### src/rtl/shared_alu_arbiter_pkg.sv
// shared_alu_arbiter_pkg: op codes, FSM states and default width shared by the arbiter slice.
package shared_alu_arbiter_pkg;
   localparam int DATA_W_DEF = 8;
   typedef enum logic [1:0] {OP_SUB = 2'b00, OP_ADD = 2'b01, OP_CLR_OV = 2'b10, OP_NOP = 2'b11} op_t;
   typedef enum logic [1:0] {S_IDLE, S_EXEC, S_RESP} state_t;
endpackage

### src/rtl/shared_alu_arbiter_if.sv
// shared_alu_arbiter_if: per-core request/grant/done bus between the cores and the shared ALU arbiter.
interface shared_alu_arbiter_if
   import shared_alu_arbiter_pkg::*;
#(
   parameter int NUM_CORES = 4,
   parameter int DATA_W    = DATA_W_DEF
);
   logic [NUM_CORES-1:0]        Core_Req;
   logic [2*NUM_CORES-1:0]      Core_Op;
   logic [DATA_W*NUM_CORES-1:0] Core_A;
   logic [DATA_W*NUM_CORES-1:0] Core_B;
   logic [NUM_CORES-1:0]        Core_Lock;
   logic [NUM_CORES-1:0]        Core_Grant;
   logic [NUM_CORES-1:0]        Core_Done;
   logic [DATA_W-1:0]           Core_Result;
   logic [NUM_CORES-1:0]        Core_OV;
   logic                        ALU_Busy;
   modport master (
      output Core_Req, Core_Op, Core_A, Core_B, Core_Lock,
      input  Core_Grant, Core_Done, Core_Result, Core_OV, ALU_Busy
   );
   modport slave (
      input  Core_Req, Core_Op, Core_A, Core_B, Core_Lock,
      output Core_Grant, Core_Done, Core_Result, Core_OV, ALU_Busy
   );
endinterface

### src/rtl/shared_alu_arbiter_rr_pick.sv
// shared_alu_arbiter_rr_pick: combinational round-robin select of the first requester at or after the pointer.
module shared_alu_arbiter_rr_pick #(
   parameter int N  = 4,
   parameter int IW = $clog2(N)
) (
   input  logic [N-1:0]  i_req,
   input  logic [IW-1:0] i_ptr,
   output logic [IW-1:0] o_idx,
   output logic          o_valid
);
   always_comb begin
      o_idx   = '0;
      o_valid = |i_req;
      for (int i = N - 1; i >= 0; i--)
         if (i_req[(int'(i_ptr) + i) % N]) o_idx = IW'((int'(i_ptr) + i) % N);
   end
endmodule

### src/rtl/shared_alu_arbiter.sv
// shared_alu_arbiter: round-robin sharing of one add/sub stage with per-core overflow flags; ALU_ARB_LOCK_EN enables ownership lock.
module shared_alu_arbiter
   import shared_alu_arbiter_pkg::*;
#(
   parameter int NUM_CORES = 4,
   parameter int DATA_W    = DATA_W_DEF
) (
   input logic                 CLK,
   input logic                 CPU_Reset,
   shared_alu_arbiter_if.slave bus
);
   localparam int IW = $clog2(NUM_CORES);
   state_t               r_state, w_next;
   op_t                  r_op;
   logic [IW-1:0]        r_idx, r_ptr, w_idx, w_inc, w_ptr_nxt;
   logic                 w_valid, w_sub, w_arith;
   logic [DATA_W-1:0]    r_a, r_b, r_result;
   logic [NUM_CORES-1:0] r_ov, w_onehot;
   logic [DATA_W:0]      w_sum;

   shared_alu_arbiter_rr_pick #(.N(NUM_CORES), .IW(IW)) u_pick (
      .i_req   (bus.Core_Req),
      .i_ptr   (r_ptr),
      .o_idx   (w_idx),
      .o_valid (w_valid)
   );

   assign w_onehot = NUM_CORES'(1) << r_idx;
   assign w_sub    = r_op == OP_SUB;
   assign w_arith  = r_op == OP_ADD || r_op == OP_SUB;
   assign w_sum    = {1'b0, r_a} + {1'b0, w_sub ? ~r_b : r_b} + (DATA_W+1)'(w_sub);
   assign w_inc    = int'(r_idx) == NUM_CORES - 1 ? '0 : r_idx + 1'b1;

`ifdef ALU_ARB_LOCK_EN
   // Parking the pointer on the owner makes it the first candidate next time.
   assign w_ptr_nxt = bus.Core_Lock[r_idx] ? r_idx : w_inc;
`else
   logic w_unused;
   assign w_unused  = ^bus.Core_Lock;
   assign w_ptr_nxt = w_inc;
`endif

   assign bus.Core_Result = r_result;
   assign bus.Core_OV     = r_ov;

   always_ff @(posedge CLK) begin
      if (CPU_Reset) r_state <= S_IDLE;
      else           r_state <= w_next;
   end

   always_comb begin
      w_next         = r_state == S_IDLE ? (w_valid ? S_EXEC : S_IDLE) :
                       r_state == S_EXEC ? S_RESP : S_IDLE;
      bus.Core_Grant = r_state == S_EXEC ? w_onehot : '0;
      bus.Core_Done  = r_state == S_RESP ? w_onehot : '0;
      bus.ALU_Busy   = r_state != S_IDLE;
   end

   always_ff @(posedge CLK) begin
      if (CPU_Reset) begin
         r_ptr    <= '0;
         r_idx    <= '0;
         r_op     <= OP_NOP;
         r_a      <= '0;
         r_b      <= '0;
         r_result <= '0;
         r_ov     <= '0;
      end else begin
         if (r_state == S_IDLE && w_valid) begin
            r_idx <= w_idx;
            r_op  <= op_t'(bus.Core_Op[2*w_idx +: 2]);
            r_a   <= bus.Core_A[DATA_W*w_idx +: DATA_W];
            r_b   <= bus.Core_B[DATA_W*w_idx +: DATA_W];
         end
         if (r_state == S_EXEC && w_arith) begin
            r_result     <= w_sum[DATA_W-1:0];
            r_ov[r_idx]  <= w_sum[DATA_W];
         end
         if (r_state == S_EXEC && r_op == OP_CLR_OV) r_ov[r_idx] <= 1'b0;
         if (r_state == S_RESP) r_ptr <= w_ptr_nxt;
      end
   end
endmodule

### src/flat_wrapper.sv
// flat-port wrapper written by rule: the top's interface ports become plain ports
module shared_alu_arbiter_flat import shared_alu_arbiter_pkg::*;
#(
   parameter int NUM_CORES = 4,
   parameter int DATA_W    = DATA_W_DEF
)
  (CLK, CPU_Reset, bus_Core_Req, bus_Core_Op, bus_Core_A, bus_Core_B, bus_Core_Lock, bus_Core_Grant, bus_Core_Done, bus_Core_Result, bus_Core_OV, bus_ALU_Busy);
  shared_alu_arbiter_if #(.NUM_CORES(NUM_CORES), .DATA_W(DATA_W)) bus_i ();
  input logic CLK;
  input logic CPU_Reset;
  input wire logic [$bits(bus_i.Core_Req)-1:0] bus_Core_Req;
  input wire logic [$bits(bus_i.Core_Op)-1:0] bus_Core_Op;
  input wire logic [$bits(bus_i.Core_A)-1:0] bus_Core_A;
  input wire logic [$bits(bus_i.Core_B)-1:0] bus_Core_B;
  input wire logic [$bits(bus_i.Core_Lock)-1:0] bus_Core_Lock;
  output wire logic [$bits(bus_i.Core_Grant)-1:0] bus_Core_Grant;
  output wire logic [$bits(bus_i.Core_Done)-1:0] bus_Core_Done;
  output wire logic [$bits(bus_i.Core_Result)-1:0] bus_Core_Result;
  output wire logic [$bits(bus_i.Core_OV)-1:0] bus_Core_OV;
  output wire logic [$bits(bus_i.ALU_Busy)-1:0] bus_ALU_Busy;
  assign bus_i.Core_Req = bus_Core_Req;
  assign bus_i.Core_Op = bus_Core_Op;
  assign bus_i.Core_A = bus_Core_A;
  assign bus_i.Core_B = bus_Core_B;
  assign bus_i.Core_Lock = bus_Core_Lock;
  assign bus_Core_Grant = bus_i.Core_Grant;
  assign bus_Core_Done = bus_i.Core_Done;
  assign bus_Core_Result = bus_i.Core_Result;
  assign bus_Core_OV = bus_i.Core_OV;
  assign bus_ALU_Busy = bus_i.ALU_Busy;
  shared_alu_arbiter #(.NUM_CORES(NUM_CORES), .DATA_W(DATA_W)) u_core (.CLK(CLK), .CPU_Reset(CPU_Reset), .bus(bus_i));
endmodule
### config.mk
export PLATFORM = asap7
export DESIGN_NAME = shared_alu_arbiter_flat
export DESIGN_NICKNAME = d
export VERILOG_FILES = /design/src/rtl/shared_alu_arbiter_pkg.sv /design/src/rtl/shared_alu_arbiter_if.sv /design/src/rtl/shared_alu_arbiter_rr_pick.sv /design/src/rtl/shared_alu_arbiter.sv /design/src/flat_wrapper.sv
export SDC_FILE = /design/constraint.sdc
export NUM_CORES = 1
export LEC_CHECK = 0
export ABC_AREA = 0
export BUFFER_PORTS_ARGS = -buffer_cell BUFx2_ASAP7_75t_R
export CAP_MARGIN = 0
export CORE_MARGIN = 1.2
export CORE_UTILIZATION = 53
export CORNER = TC
export DETAILED_ROUTE_END_ITERATION = 8
export GPL_ROUTABILITY_DRIVEN = 0
export PLACE_DENSITY = 0.89
export SETUP_SLACK_MARGIN = 20.0
export SLEW_MARGIN = 20
export SYNTH_ARGS = -nofsm -noshare
export SYNTH_HDL_FRONTEND = slang
export SYNTH_SLANG_ARGS = --single-unit
export TNS_END_PERCENT = 10
### constraint.sdc
# times in ps, capacitances in fF
create_clock -name CLK -period 420 [get_ports CLK]
set_input_delay 21 -clock CLK [delete_from_list [all_inputs] [get_ports CLK]]
set_output_delay 21 -clock CLK [all_outputs]
set_load 0.5 [all_outputs]
Yosys cells after proc, flatten, opt, wreduce, memory -nomap -nowiden
Cells that the tools add are included. Widths: inputs -> output; s select.

Bitwise operators: 6. Eq/ne operators: 5. Shifts and indexed selects: 4. Add/sub/neg operators: 6. Reduce and logical (&&, ||, !) cells: 12. Muxes and demuxes: 28. Order comparisons: 6.

Operators by type and width (count): $shiftx 32x6->8 (2); $mux 4 (5); $mux 2 (7); $lt 3x4->1 const B (3); $add 8x8->9 (1); $add 9x1->9 (1); $mux 1 (9); $bmux 1 s2 (4); $mux 8 (1); $not 8->8 (1); $shiftx 8x4->2 (1); $eq 2x1->1 const B (3); $lt 2x3->1 const B (2); $reduce_or 2->1 (3); $add 2x1->2 const B (2); $add 2x2->2 const B (2); $and 4x4->4 (1); $bwmux 4 (1); $eq 2x2->1 const B (2); $logic_and 1x1->1 (4); $logic_not 2->1 (2); $not 4->4 (1); $reduce_or 4->1 (1); $shl 1x2->4 const A (1); 5 further kinds (7).

Logic and storage cells: 75. Register bits after elaboration: 36. Output and inout port bits: 21. Input bits: 82.

Longest topological paths before layout
Depth after elaboration: 11. Mapped depth: 11. Depth with buffers taken out: 10.

Cells and area by module
A second synthesis with hierarchy kept.

Cells, all modules: 383. Area, all modules: 43.550 um^2.

By module, submodules not included: shared_alu_arbiter (cells each 369, instances 1, seq. area each 10.498 um^2, area an instance 42.267 um^2); shared_alu_arbiter_rr_pick (cells each 14, instances 1, seq. area each 0.000 um^2, area an instance 1.283 um^2).

Least setup slack after synthesis
No wires, ideal clock.

Path kind: register -> register. Start point: reg u_core.r_op[0]. End point: reg u_core.r_result[7], in the netlist u_core.bus.Core_Result[7]. Library setup time: 6.8 ps. Path buffers: 1. Clock period less this slack: 351.2 ps. Arrival: 344.4 ps. Stages on the path, launching flop included: 12. Slack: 68.8 ps. Required time: 413.2 ps. Cell sequence: DFFHQNx1 > BUFx6f > AND2x4 > XNOR2x2 > FAx1 > INVx1 > FAx1 > INVx1 > OA21x2 > AO21x1 > AO211x2 > OA211x2.

Cells in the longest elaborated chain, start to end: 4. Elaborated cells on any way between the ends: 7. Classes of those cells: add/sub (2); eq/ne (1); mux (1); reduce/logical (3).

RTL lines: start, declared (line shared_alu_arbiter.sv:14) `op_t r_op;`; start signal, assigned (line shared_alu_arbiter.sv:71) `r_op <= op_t'(bus.Core_Op[2*w_idx +: 2]);`; $logic_not 2->1 (line shared_alu_arbiter.sv:29, shared_alu_arbiter.sv:30); $mux 8 (line shared_alu_arbiter.sv:31) `assign w_sum = {1'b0, r_a} + {1'b0, w_sub ? ~r_b : r_b} + (DATA_W+1)'(w_sub);`; $add 8x8->9 (line shared_alu_arbiter.sv:31); $add 9x1->9 (line shared_alu_arbiter.sv:31); end signal, assigned (line shared_alu_arbiter.sv:76) `r_result <= w_sum[DATA_W-1:0];`; end, declared (line shared_alu_arbiter.sv:17) `logic [DATA_W-1:0] r_a, r_b, r_result;`.

Several ways; a longest one is shown, not always the timed one. A chain may end at the register's enable or synchronous reset.

Final worst setup path
Same ends and word-level chain as after synthesis.

==> qor.csv <==
metric;value;unit
ir_worst_vdd;1480;uV
fin_crit_sh;83.3;%
hold_buffers;14;
cts_setup_buffers;0;
p_per_area;6590;nW/um^2
fin_skew;4.57;ps
htreeDepth;2;
port_buffers;98;
end_kind;flip-flop;
cp.required;472;ps
diodes;0;
avgViaCountPerCell;6.53;
nets;536;
fin_ws;70.1;ps
routedWlPerCell;1.69;um
maxSlewHeadroom;35.6;%
rr_startpoint;u_core.r_op[0];
cp.arrival;402;ps
post-place-ws;74.5;ps
startpoint;u_core.r_op[0];
holdWs;6.73;ps
layout_commonest_cell;BUFx2;
crit_type;flip-flop to flip-flop;
ys_seq_area_share;24.4;%
layout_common_cells;BUFx2, AND2x2, DFFHQNx1;
grt_pass1_vias;3335;
ys_warn_count;1;
cts_resized;0;
route.detailed.drc;0;
cts_inserted_buffers;5;
netlist_area;43.1;sq um
synth_cells;353;
fp.dieH;11.4;um
path_clk_slew;33;ps
wl_m3;399;um
clk_path_buf_depth;2;
initial_core_util;55.6;%
rsz0062_at_grt;no;
io_pins;103;
m2_length;308;um
postSynthAreaPerCell;0.122;sq um
fp.coreArea;77.4;sq um
grt_overflow;0;
tightestPinTransition;206;ps
drive_gt1_share;54.3;%
die_w;11.4;um
ys_types;39;
maxCapViolations;0;
row_count;32;
clock_latency;53;ps
tns;0;ps
start_kind;flip-flop;
vias;3377;
path_max_fanout;9;
synthesis.nets;437;
min-delay-start;bus_Core_Op[1];
hp-class;input port to flip-flop;
clock.fmax;2.86;GHz
first_pass_iters;4;
dp_hpwl;701;um
cts_root_buf;BUFx2;
syn2layout_area_growth;20.3;%
postRouteWirelength;873;um
grt_max_degree;37;
ys_ff_latch;36;
grt_usage;8.28;%
drtIter0Drc;41;
placed_cells;495;
grt_pass1_wl;1.49;mm
hold_violations;0;
synthFlopType;DFFHQNx1;
die_area;130;sq um
maxSlewViolCount;0;
setup_viol;0;
cts_tree;built;
cts.sinks;36;
wl_m4;107;um
ant_nets;0;
fin_cells;517;
synthArstFlopShare;0;%
fin_util;66.9;%
p_leak;44.3;nW
status;finished clean;
fin_crit;350;ps
-- layout make-up --
| class | count | area [sq um] |
|---|---|---|
| multi-input combinational | 257 | 28.7 |
| sequential | 36 | 10.5 |
| fill | 412 | 25.6 |
| tap | 64 | 1.87 |
| inverter | 36 | 1.59 |
| clock buffer | 8 | 0.627 |
| timing repair buffer | 116 | 8.51 |
-- per-stage QoR --
stage | cell area [sq um] | power [W]
detailed placement | 50.2 | 0.000288
global route | 51.8 | 0.000354
CTS | 51.8 | 0.000342
floorplan | 43.1 | 0.000268
global placement | 50.2 | 0.000285
finish | 51.8 | 0.000341
-- layer usage --
layer	track usage (%)	part of all wire (%)
M4	3.65	12
M2	17.1	35
M7	0	0
M6	0	0
M5	3.92	6.6
M3	15.9	46
-- cells in the mapped netlist (3+ instances only) --
library cell  number  area (sq um)
DFFHQNx1          36          10.5
AO21x1            31          2.71
XOR2x2             3         0.481
AND4x1             3         0.306
OR3x1              6         0.525
BUFx6f             4         0.583
BUFx2             17          1.24
OA211x2           20          2.33
INVx1             35          1.53
AOI221x1           8          1.63
AND2x2            56          4.90
XNOR2x2           12          1.92
OR2x2              4         0.350
NAND2x1           14          1.22
OAI21x1            7         0.816
AO222x2            5         0.875
AO221x1            9          1.31
AND3x1            12          1.05
XNOR2x1            3         0.525
AOI21x1           20          2.33
OA21x2            11          1.12
NOR2x1            15          1.31
-- cells by family (layout without fill, tap and decap cells) --
family / Yosys count / count (layout) / share of synthesized area, %
DFF: 36 / 36 / 24.4
and+or+nand+nor: 120 / 120 / 26.0
adders and majority gates: 2 / 2 / 0.948
AOI/OAI and AO/OA: 117 / 117 / 33.0
buffers and inverters: 60 / 160 / 8.93
xor gates and xnor gates: 18 / 18 / 6.80
-- report_power, final --
part | total (W) | switching (W) | internal [W]
Combinational | 0.000156 | 0.0000723 | 0.0000834
Clock | 0.0000538 | 0.0000328 | 0.0000210
Sequential | 0.000132 | 0.0000144 | 0.000118
Total | 0.000341 | 0.000119 | 0.000222
-- registers in the layout, summed over array words and instances (netlist names) --
name and count:
u_core.r_idx 2, u_core.r_state 2, u_core.r_a 8, u_core.r_ptr 2, u_core.r_b 8, u_core.r_op 2
u_core.bus.Core_Result 8, u_core.bus.Core_OV 4
-- worst max-delay path, cell delays in order (launching register included) --
cell      delay (ps)
DFFHQNx1          62
AND2x4            32
XNOR2x2           41
FAx1              33
INVx1             21
FAx1              33
INVx1             14
OA21x2            19
AO21x1            30
AO211x2           26
OA211x2           36
-- final timing paths --
kind	end	slack (ps)	depth (start not counted)
min	u_core.r_op[1]	7	3
max	u_core.bus.Core_Result[7]	70	10
max reg2reg	u_core.bus.Core_Result[7]	70	10
min reg2reg	u_core.bus.Core_Result[4]	63	2
No activity file was read; power rests on OpenSTA's default activity.
